**config.mk**
```make
export PLATFORM = ihp-sg13g2
export DESIGN_NAME = fetch_pc_unit
export DESIGN_NICKNAME = d
export VERILOG_FILES = /design/src/rtl/fetch_pc_unit_pkg.sv /design/src/rtl/fetch_pc_unit_return_stack.sv /design/src/rtl/fetch_pc_unit.sv
export SDC_FILE = /design/constraint.sdc
export NUM_CORES = 1
export LEC_CHECK = 0
export ABC_AREA = 1
export BUFFER_PORTS_ARGS = -buffer_cell sg13g2_buf_2
export CORE_AREA = 22 22 182 185
export DETAILED_ROUTE_END_ITERATION = 7
export DIE_AREA = 0 0 204 207
export MAX_ROUTING_LAYER = Metal4
export PLACE_DENSITY = 0.69
export SLEW_MARGIN = 20
export SYNTH_ARGS = -nofsm -noshare
export SYNTH_HDL_FRONTEND = slang
export SYNTH_SLANG_ARGS = --single-unit
export TNS_END_PERCENT = 1
```
**constraint.sdc**
```tcl
create_clock -name clk -period 1.8 [get_ports clk]
set_clock_uncertainty 0.15 [all_clocks]
set_input_delay 0.36 -clock clk [delete_from_list [all_inputs] [get_ports clk]]
set_output_delay 0.36 -clock clk [all_outputs]
set_load 0.005 [all_outputs]
```
**src/rtl/fetch_pc_unit_pkg.sv**
```systemverilog
// Shared definitions for the fetch PC stage.
//   PC_W_DEFAULT / DEPTH_DEFAULT : default PC width and return-stack depth
//   PC_SEQ / PC_JMP / PC_RET / PC_RSV : pc_src encodings from the controller
//   OP_BRANCH : instruction[18:16] value of a conditional branch
package fetch_pc_unit_pkg;

  localparam int unsigned PC_W_DEFAULT  = 12;
  localparam int unsigned DEPTH_DEFAULT = 8;

  localparam logic [1:0] PC_SEQ = 2'b00;
  localparam logic [1:0] PC_JMP = 2'b01;
  localparam logic [1:0] PC_RET = 2'b10;
  localparam logic [1:0] PC_RSV = 2'b11;

  localparam logic [2:0] OP_BRANCH = 3'b101;

  function automatic logic is_branch(input logic [2:0] opcode);
    return opcode == OP_BRANCH;
  endfunction

endpackage

```
**src/rtl/fetch_pc_unit_return_stack.sv**
```systemverilog
// Hardware return-address LIFO for jsb/ret.
//   clk, rst      : clock, synchronous active-high reset (clears sp and flags, not memory)
//   en            : update enable; low freezes sp, contents and flags
//   push, pop     : push wdata / pop top; both together replace the top entry
//   ret_req       : a return is being taken this cycle (flags underflow when empty)
//   wdata         : return address to store
//   top           : combinational read of the newest entry, mem[sp-1]
//   sp            : occupancy 0..DEPTH
//   full, empty   : decoded from registered sp
//   overflow      : sticky, push attempted while full
//   underflow     : sticky, pop or return attempted while empty
module return_stack #(
  parameter int unsigned W     = 12,
  parameter int unsigned DEPTH = 8
) (
  input  logic                     clk,
  input  logic                     rst,
  input  logic                     en,
  input  logic                     push,
  input  logic                     pop,
  input  logic                     ret_req,
  input  logic [W-1:0]             wdata,
  output logic [W-1:0]             top,
  output logic [$clog2(DEPTH):0]   sp,
  output logic                     full,
  output logic                     empty,
  output logic                     overflow,
  output logic                     underflow
);

  localparam int unsigned AW = $clog2(DEPTH);
  localparam logic [AW-1:0] IdxOne = 1;
  localparam logic [AW:0]   SpOne  = 1;
  localparam logic [AW:0]   SpMax  = (AW + 1)'(DEPTH);

  logic [W-1:0]  mem_q [DEPTH];
  logic [AW:0]   sp_q, sp_d;
  logic          overflow_q, overflow_d;
  logic          underflow_q, underflow_d;
  logic          we;
  logic [AW-1:0] waddr;
  logic [AW-1:0] top_idx;

  assign full    = (sp_q == SpMax);
  assign empty   = (sp_q == '0);
  // When sp == DEPTH the low bits are zero, so this wraps to DEPTH-1 as intended.
  assign top_idx = sp_q[AW-1:0] - IdxOne;
  assign top     = mem_q[top_idx];

  always_comb begin
    sp_d        = sp_q;
    overflow_d  = overflow_q;
    underflow_d = underflow_q;
    we          = 1'b0;
    waddr       = sp_q[AW-1:0];
    if (en) begin
      if (push && pop && !empty) begin
        // Replace: top is read before the write lands, so a same-cycle return still
        // sees the old entry.
        we    = 1'b1;
        waddr = top_idx;
      end else if (push) begin
        if (full) begin
          overflow_d = 1'b1;
        end else begin
          we   = 1'b1;
          sp_d = sp_q + SpOne;
        end
      end else if (pop) begin
        if (empty) begin
          underflow_d = 1'b1;
        end else begin
          sp_d = sp_q - SpOne;
        end
      end
      if (ret_req && empty) begin
        underflow_d = 1'b1;
      end
    end
  end

  always_ff @(posedge clk) begin
    if (rst) begin
      sp_q        <= '0;
      overflow_q  <= 1'b0;
      underflow_q <= 1'b0;
    end else begin
      sp_q        <= sp_d;
      overflow_q  <= overflow_d;
      underflow_q <= underflow_d;
    end
  end

  // Contents are deliberately not reset; sp alone defines what is valid.
  always_ff @(posedge clk) begin
    if (!rst && we) begin
      mem_q[waddr] <= wdata;
    end
  end

  assign sp        = sp_q;
  assign overflow  = overflow_q;
  assign underflow = underflow_q;

endmodule

```
**src/rtl/fetch_pc_unit.sv**
```systemverilog
// Program counter and next-PC selection upstream of the controller.
//   clk, rst     : clock, synchronous active-high reset
//   hold         : memory stall, freezes PC and stack
//   instruction  : current 19-bit instruction word at address pc
//   pc_src       : 00 sequential, 01 jump/taken branch, 10 return, 11 reserved
//   stack_push   : push pc+1 (jsb)
//   stack_pop    : pop return address (ret)
//   pc           : registered PC, instruction memory address
//   sp           : return-stack occupancy 0..DEPTH
//   stack_full, stack_empty : occupancy decodes
//   overflow, underflow     : sticky stack error flags, cleared by rst only
module fetch_pc_unit
  import fetch_pc_unit_pkg::*;
#(
  parameter int unsigned PC_W  = PC_W_DEFAULT,
  parameter int unsigned DEPTH = DEPTH_DEFAULT
) (
  input  logic                   clk,
  input  logic                   rst,
  input  logic                   hold,
  input  logic [18:0]            instruction,
  input  logic [1:0]             pc_src,
  input  logic                   stack_push,
  input  logic                   stack_pop,
  output logic [PC_W-1:0]        pc,
  output logic [$clog2(DEPTH):0] sp,
  output logic                   stack_full,
  output logic                   stack_empty,
  output logic                   overflow,
  output logic                   underflow
);

  localparam logic [PC_W-1:0] PcOne = 1;

  logic [PC_W-1:0] pc_q, pc_d;
  logic [PC_W-1:0] pc_plus1;
  logic [PC_W-1:0] branch_off;
  logic [PC_W-1:0] target;
  logic [PC_W-1:0] stack_top;
  logic            ret_req;

  assign pc_plus1   = pc_q + PcOne;
  assign branch_off = {{(PC_W - 8){instruction[7]}}, instruction[7:0]};
  assign target     = is_branch(instruction[18:16]) ? (pc_plus1 + branch_off)
                                                    : PC_W'(instruction[11:0]);
  assign ret_req    = (pc_src == PC_RET);

  return_stack #(
    .W     (PC_W),
    .DEPTH (DEPTH)
  ) u_return_stack (
    .clk       (clk),
    .rst       (rst),
    .en        (!hold),
    .push      (stack_push),
    .pop       (stack_pop),
    .ret_req   (ret_req),
    .wdata     (pc_plus1),
    .top       (stack_top),
    .sp        (sp),
    .full      (stack_full),
    .empty     (stack_empty),
    .overflow  (overflow),
    .underflow (underflow)
  );

  always_comb begin
    pc_d = pc_q;
    if (!hold) begin
      unique case (pc_src)
        PC_JMP:  pc_d = target;
        // An empty-stack return falls through to sequential; the stack flags it.
        PC_RET:  pc_d = stack_empty ? pc_plus1 : stack_top;
        default: pc_d = pc_plus1;
      endcase
    end
  end

  always_ff @(posedge clk) begin
    if (rst) begin
      pc_q <= '0;
    end else begin
      pc_q <= pc_d;
    end
  end

  assign pc = pc_q;

endmodule

```
Word-level counts from Yosys, hierarchy flattened
Memory sizes are Yosys's and may differ from the RTL's.
Index checks and enable logic that the tools add are counted.
{"block": "op_classes", "n_mux": 20, "n_div": 0, "n_lt_le_gt_ge": 0, "reduce_logical": 13, "n_addsub": 5, "mul": 0, "n_eq_ne": 8, "n_shift": 0, "n_bitwise": 2}
{"cell": "$mux 12", "count": 2}
{"cell": "$pmux 12 s2", "count": 1}
{"cell": "$mux 4", "count": 4}
{"cell": "$add 12x1->12 const B", "count": 1}
{"cell": "$add 12x12->12", "count": 1}
{"cell": "$mux 1", "count": 11}
{"cell": "$reduce_and 5->1", "count": 2}
{"cell": "$mux 3", "count": 2}
{"cell": "$ne 2x2->1 const B", "count": 3}
{"cell": "$reduce_bool 2->1", "count": 3}
{"cell": "$add 4x1->4 const B", "count": 1}
{"cell": "$eq 4x4->1 const B", "count": 1}
{"cell": "$logic_and 1x1->1", "count": 4}
{"cell": "$logic_not 4->1", "count": 1}
{"cell": "$reduce_and 4->1", "count": 1}
{"cell": "$sub 4x1->4 const B", "count": 1}
{"cell": "$eq 3x3->1 const B", "count": 1}
{"cell": "$sub 3x1->3 const B", "count": 1}
{"cell": "$eq 2x1->1 const B", "count": 1}
{"cell": "$eq 2x2->1 const B", "count": 1}
{"cell": "$logic_not 1->1", "count": 2}
{"cell": "$ne 2x1->1 const B", "count": 1}
{"cell": "$not 1->1", "count": 2}
{"block": "word_totals", "word_cells": 53, "regBits": 18, "rom_bits": 0, "memories": 1, "ramBits": 96, "latch_bits": 0, "in_bits": 26}
{"name": "u_return_stack.mem_q", "words": 8, "word_bits": 12, "read_ports": 1, "rd_clocked_by_memory_dff": 0, "wr": 1, "line_no": "fetch_pc_unit_return_stack.sv:36", "text": "logic [W-1:0] mem_q [DEPTH];"}

Logic depth before layout (Yosys ltp)
{"block": "depth", "depth_word": 8, "mapped_depth": 18, "ltp_nobuf": 17}

Modules after synthesis
From an unflattened synthesis, not the netlist that was laid out.
{"block": "hier_totals", "cells_unflattened": 852, "area_unflattened_um2": 13325.5}
{"mod": "return_stack", "n_inst": 1, "cells_per_inst": 649, "seq_area_each_um2": 4996.9, "area_each_um2": 10923.3}
{"mod": "fetch_pc_unit", "n_inst": 1, "cells_per_inst": 203, "seq_area_each_um2": 587.9, "area_each_um2": 2402.3}

Least setup slack after synthesis
OpenSTA, ideal clock, no wires.
{"block": "synth_path", "path_type": "register -> register", "start": "register pc_q[0] (netlist: pc[0])", "end": "register pc_q[11] (netlist: pc[11])", "required_ns": 1.526, "path_buffers": 0, "arrival_time_ns": 1.641, "stages_incl_launch_ff": 16, "path_slack_ns": -0.114, "path_cell_list": "dfrbpq_1 > nand2_2 > nor2_2 > nand3_1 > nand2b_1 > nand3b_1 > xnor2_1 > xnor2_1 > nand4_1 > nand2_1 > nand3_1 > nand2_1 > nand2_1 > nand3_1 > nand2_1 > a21oi_1"}
{"block": "synth_between", "elab_chain_cells": 4, "word_cells_on_any_way": 5}
{"item": "from (decl)", "line_no": "fetch_pc_unit.sv:35", "text": "logic [PC_W-1:0] pc_q, pc_d;"}
{"item": "from (signal assigned)", "line_no": "fetch_pc_unit.sv:83", "text": "pc_q <= pc_d;"}
{"item": "$add 12x1->12 *", "line_no": "fetch_pc_unit.sv:42", "text": "assign pc_plus1 = pc_q + PcOne;"}
{"item": "$add 12x12->12", "line_no": "fetch_pc_unit.sv:44", "text": "assign target = is_branch(instruction[18:16]) ? (pc_plus1 + branch_off)"}
{"item": "$mux 12", "line_no": "fetch_pc_unit.sv:44"}
{"item": "$pmux 12 s2 *", "line_no": "fetch_pc_unit.sv:70", "text": "unique case (pc_src)"}
Every way passes the cells marked *; elsewhere a longest branch is shown, timed or not.
A chain may end at the register's enable or synchronous reset.

Worst setup path after layout
Same ends and word-level chain as after synthesis.

==> flow_summary.ini <==
[route]
avgViaCountPerCell = 5.404
dr.pass1.iters = 4
route.vias.total = 5826
wl_mm = 23.46
drcViolationCount = 0
dr.first_iter.drc_count = 228
drt.antenna.violating_nets = 0
routedWlPerCell_um = 21.77

[placement]
port_buffers = 41
hpwl_mm = 17.54
gp_congestion = 0.6076
post_dp_cell_area_sq_mm = 0.01330

[worst_setup_path]
worstPathRequired_ns = 1.89
worstSetupEndpointType = flop
arrival_ns = 1.95
critPathMaxFanout = 6
path_class = flop to flop
cp-start-kind = flop

[synthesis]
seq_area_frac_synth_pct = 49.45
ys_ff_latch = 114
synth-simple-area-share_pct = 17.54
synth_comb_area_leader = compound AO/OA/AOI/OAI gates
synth.distinct_cells = 32
synthCells = 769
yosysWarningCount = 1
synth_mux_area_share_pct = 1.125
syn-mean-instance-area_sq_um = 14.69
netlist_area_sq_mm = 0.01129
synth-compound-area-share_pct = 21.28
synth_xor_area_share_pct = 3.341

[timing]
rsz0062_at_grt = true
finalCriticalPeriod_ns = 1.864
relSlewSlack_pct = 88.06
final-setup-viol-count = 4
period_share_pct = 103.6
hold_viol_final = 0
slew_violations = 0
drv_fanout = 1
tightest_slew_ns = 0.2993
fin_tns_setup_ns = -0.1638
hold_slack_ns = 0.1108
fmax_ghz = 0.5364
fin_ws_ns = -0.06438

[clock_network]
cts_tree = done
cts.clk_slew.worst_paths_ns = 0.02
root_buffer = buf_8
htreeDepth = 5
insertion_delay_ns = 0.37
clockBufferDepth = 3
cts_num_sinks = 114
numCtsBuffers = 49

[power]
power_density_mw_per_mm2 = 594.6
irDropWorstVdd_mv = 13.28
p_leak_nw = 728.2
p_total_mw = 8.977

[die]
placementRows = 42
coreArea_sq_mm = 0.02538
pin_count = 46
die_y_um = 207
start_util_pct = 44.51
num_tap_cells = 0
die_w_um = 204
die_area_sq_mm = 0.04223

[cells_and_area]
areaGrowthSynthToFinish_pct = 33.67
postLayoutCoreUtil_pct = 59.50
fin_nets = 1092
stdcell_area_sq_mm = 0.01510
antenna_cells = 0
drive_above_1_share_pct = 15.96

[grt]
grt_max_degree = 17
antenna_found_initial = 0
grt_usage_pct = 10.43
grt_remaining_overflow = 0
grt_pass1_vias = 5889
grt_pass1_wl_mm = 36.44

[run_status]
violations = max-fanout violations, negative setup slack
outcome = finished, violations left

[job]
drv_cap = 0

[min_path]
hold_path.class = input port to flop
## kinds of logic (layout without fill, tap and decap cells)
kind of cell,Yosys count,count (layout)
other cells,1,114
flops,114,114
xor+xnor,26,26
buf+inv,120,316
simple gates,247,247
compound gates,254,254
mux,7,7
## cell usage in the layout, fill, tap and decap left out, types with 7 or more instances in the layout
| cell | Yosys | routed |
|---|---|---|
| buf_2 | 15 | 56 |
| nor2_1 | 30 | 28 |
| a22oi_1 | 10 | 10 |
| a221oi_1 | 10 | 10 |
| a21oi_1 | 44 | 42 |
| dfrbpq_1 | 114 | 110 |
| nand2b_1 | 8 | 7 |
| nand3_1 | 30 | 30 |
| buf_1 | 30 | 95 |
| o21ai_1 | 183 | 183 |
| nand2_2 | 5 | 9 |
| nand2_1 | 144 | 140 |
| inv_1 | 67 | 79 |
| buf_4 | 5 | 23 |
| tiehi | 1 | 114 |
| mux2_1 | 7 | 7 |
| buf_16 | 0 | 17 |
| buf_8 | 0 | 41 |
| xnor2_1 | 22 | 22 |
## cells in the mapped netlist, drive strengths merged
master,n,share of area [%]
nand2b,9,0.77
mux2,7,1.1
nand3b,2,0.22
a221oi,10,1.3
o21ai,183,15
and3,2,0.22
tiehi,1,0.064
nor2b,6,0.51
nand2,149,9.7
a22oi,10,0.96
and2,5,0.40
xnor2,22,2.8
a21oi,45,3.7
xor2,4,0.51
nand4,4,0.39
dfrbpq,114,49
nor4,1,0.096
inv,70,3.4
nor3,5,0.47
a21o,6,0.67
nand3,30,2.4
buf,50,3.8
nor2,34,2.3
## stage by stage
stage / worst slack [ns] / cells
final: -0.06438 / 1078
after global routing: -0.2401 / 1078
after CTS: -0.09223 / 1077
after detailed placement: -0.1309 / 1009
after global placement: -0.1075 / 1009
after floorplan: -0.07931 / 882
## path summary, 6_finish.rpt
check	startpoint	end	slack (ns)	cells past startpoint
setup / recovery	pc[0]$_SDFFE_PP0N_	pc[11]$_SDFFE_PP0N_	-0.06	17
setup reg to reg	pc[0]$_SDFFE_PP0N_	pc[11]$_SDFFE_PP0N_	-0.06	17
hold / removal	hold	u_return_stack.overflow$_SDFFE_PP0P_	0.11	4
hold reg to reg	u_return_stack.overflow$_SDFFE_PP0P_	u_return_stack.overflow$_SDFFE_PP0P_	0.13	2
## flip-flops by register name (all words and copies together) (netlist names)
| signal | count |
|---|---|
| u_return_stack.mem_q | 96 |
| u_return_stack.overflow | 1 |
| u_return_stack.sp | 4 |
| u_return_stack.underflow | 1 |
| pc | 12 |
## final cells by class
cell class,instances,area [sq um]
Fill cell,1418,10280
Clock inverter,14,76.20
Clock buffer,49,1504
Tie cell,114,827.4
Sequential cell,114,5592
Timing Repair Buffer,183,1765
Multi-Input combinational cell,534,4939
Inverter,70,393.7
## what timing repair did
item                                    in CTS  in global routing
endpoints found under the setup margin      73                108
gates resized for setup                      6                 33
hold buffers                                 0                  0
pin swaps                                    3                  7
setup buffers                                5                  1
## critical path: stages, from the launching register on
cell and delay [ns]:
dfrbpq_2 0.18, buf_1 0.11, xnor2_1 0.14, nor2_1 0.09, a21oi_1 0.06, o21ai_1 0.13, nand2_1 0.09, nand3_1 0.07
nand3_1 0.08, nand2_1 0.07, nand4_1 0.12, nand2_1 0.07, nand3_1 0.10, nand2_1 0.05, nand2_1 0.05, nand3_1 0.05
nand2_1 0.06, a21oi_1 0.07
## power breakdown
group,internal (mW),switching (mW)
Combinational,0.444,0.668
Clock,2.65,1.03
Sequential,4.03,0.147
Total,7.13,1.85
## layer usage
metal | track usage [%] | vias to the layer above | wire (um)
Metal3 | 11.72 | 105 | 9840
Metal2 | 19.15 | 2554 | 13050
Metal1 | - | 3167 | -
Metal5 | - | - | 0
Metal4 | 0.02132 | 0 | 570
Power figures use the tool's default switching activity.
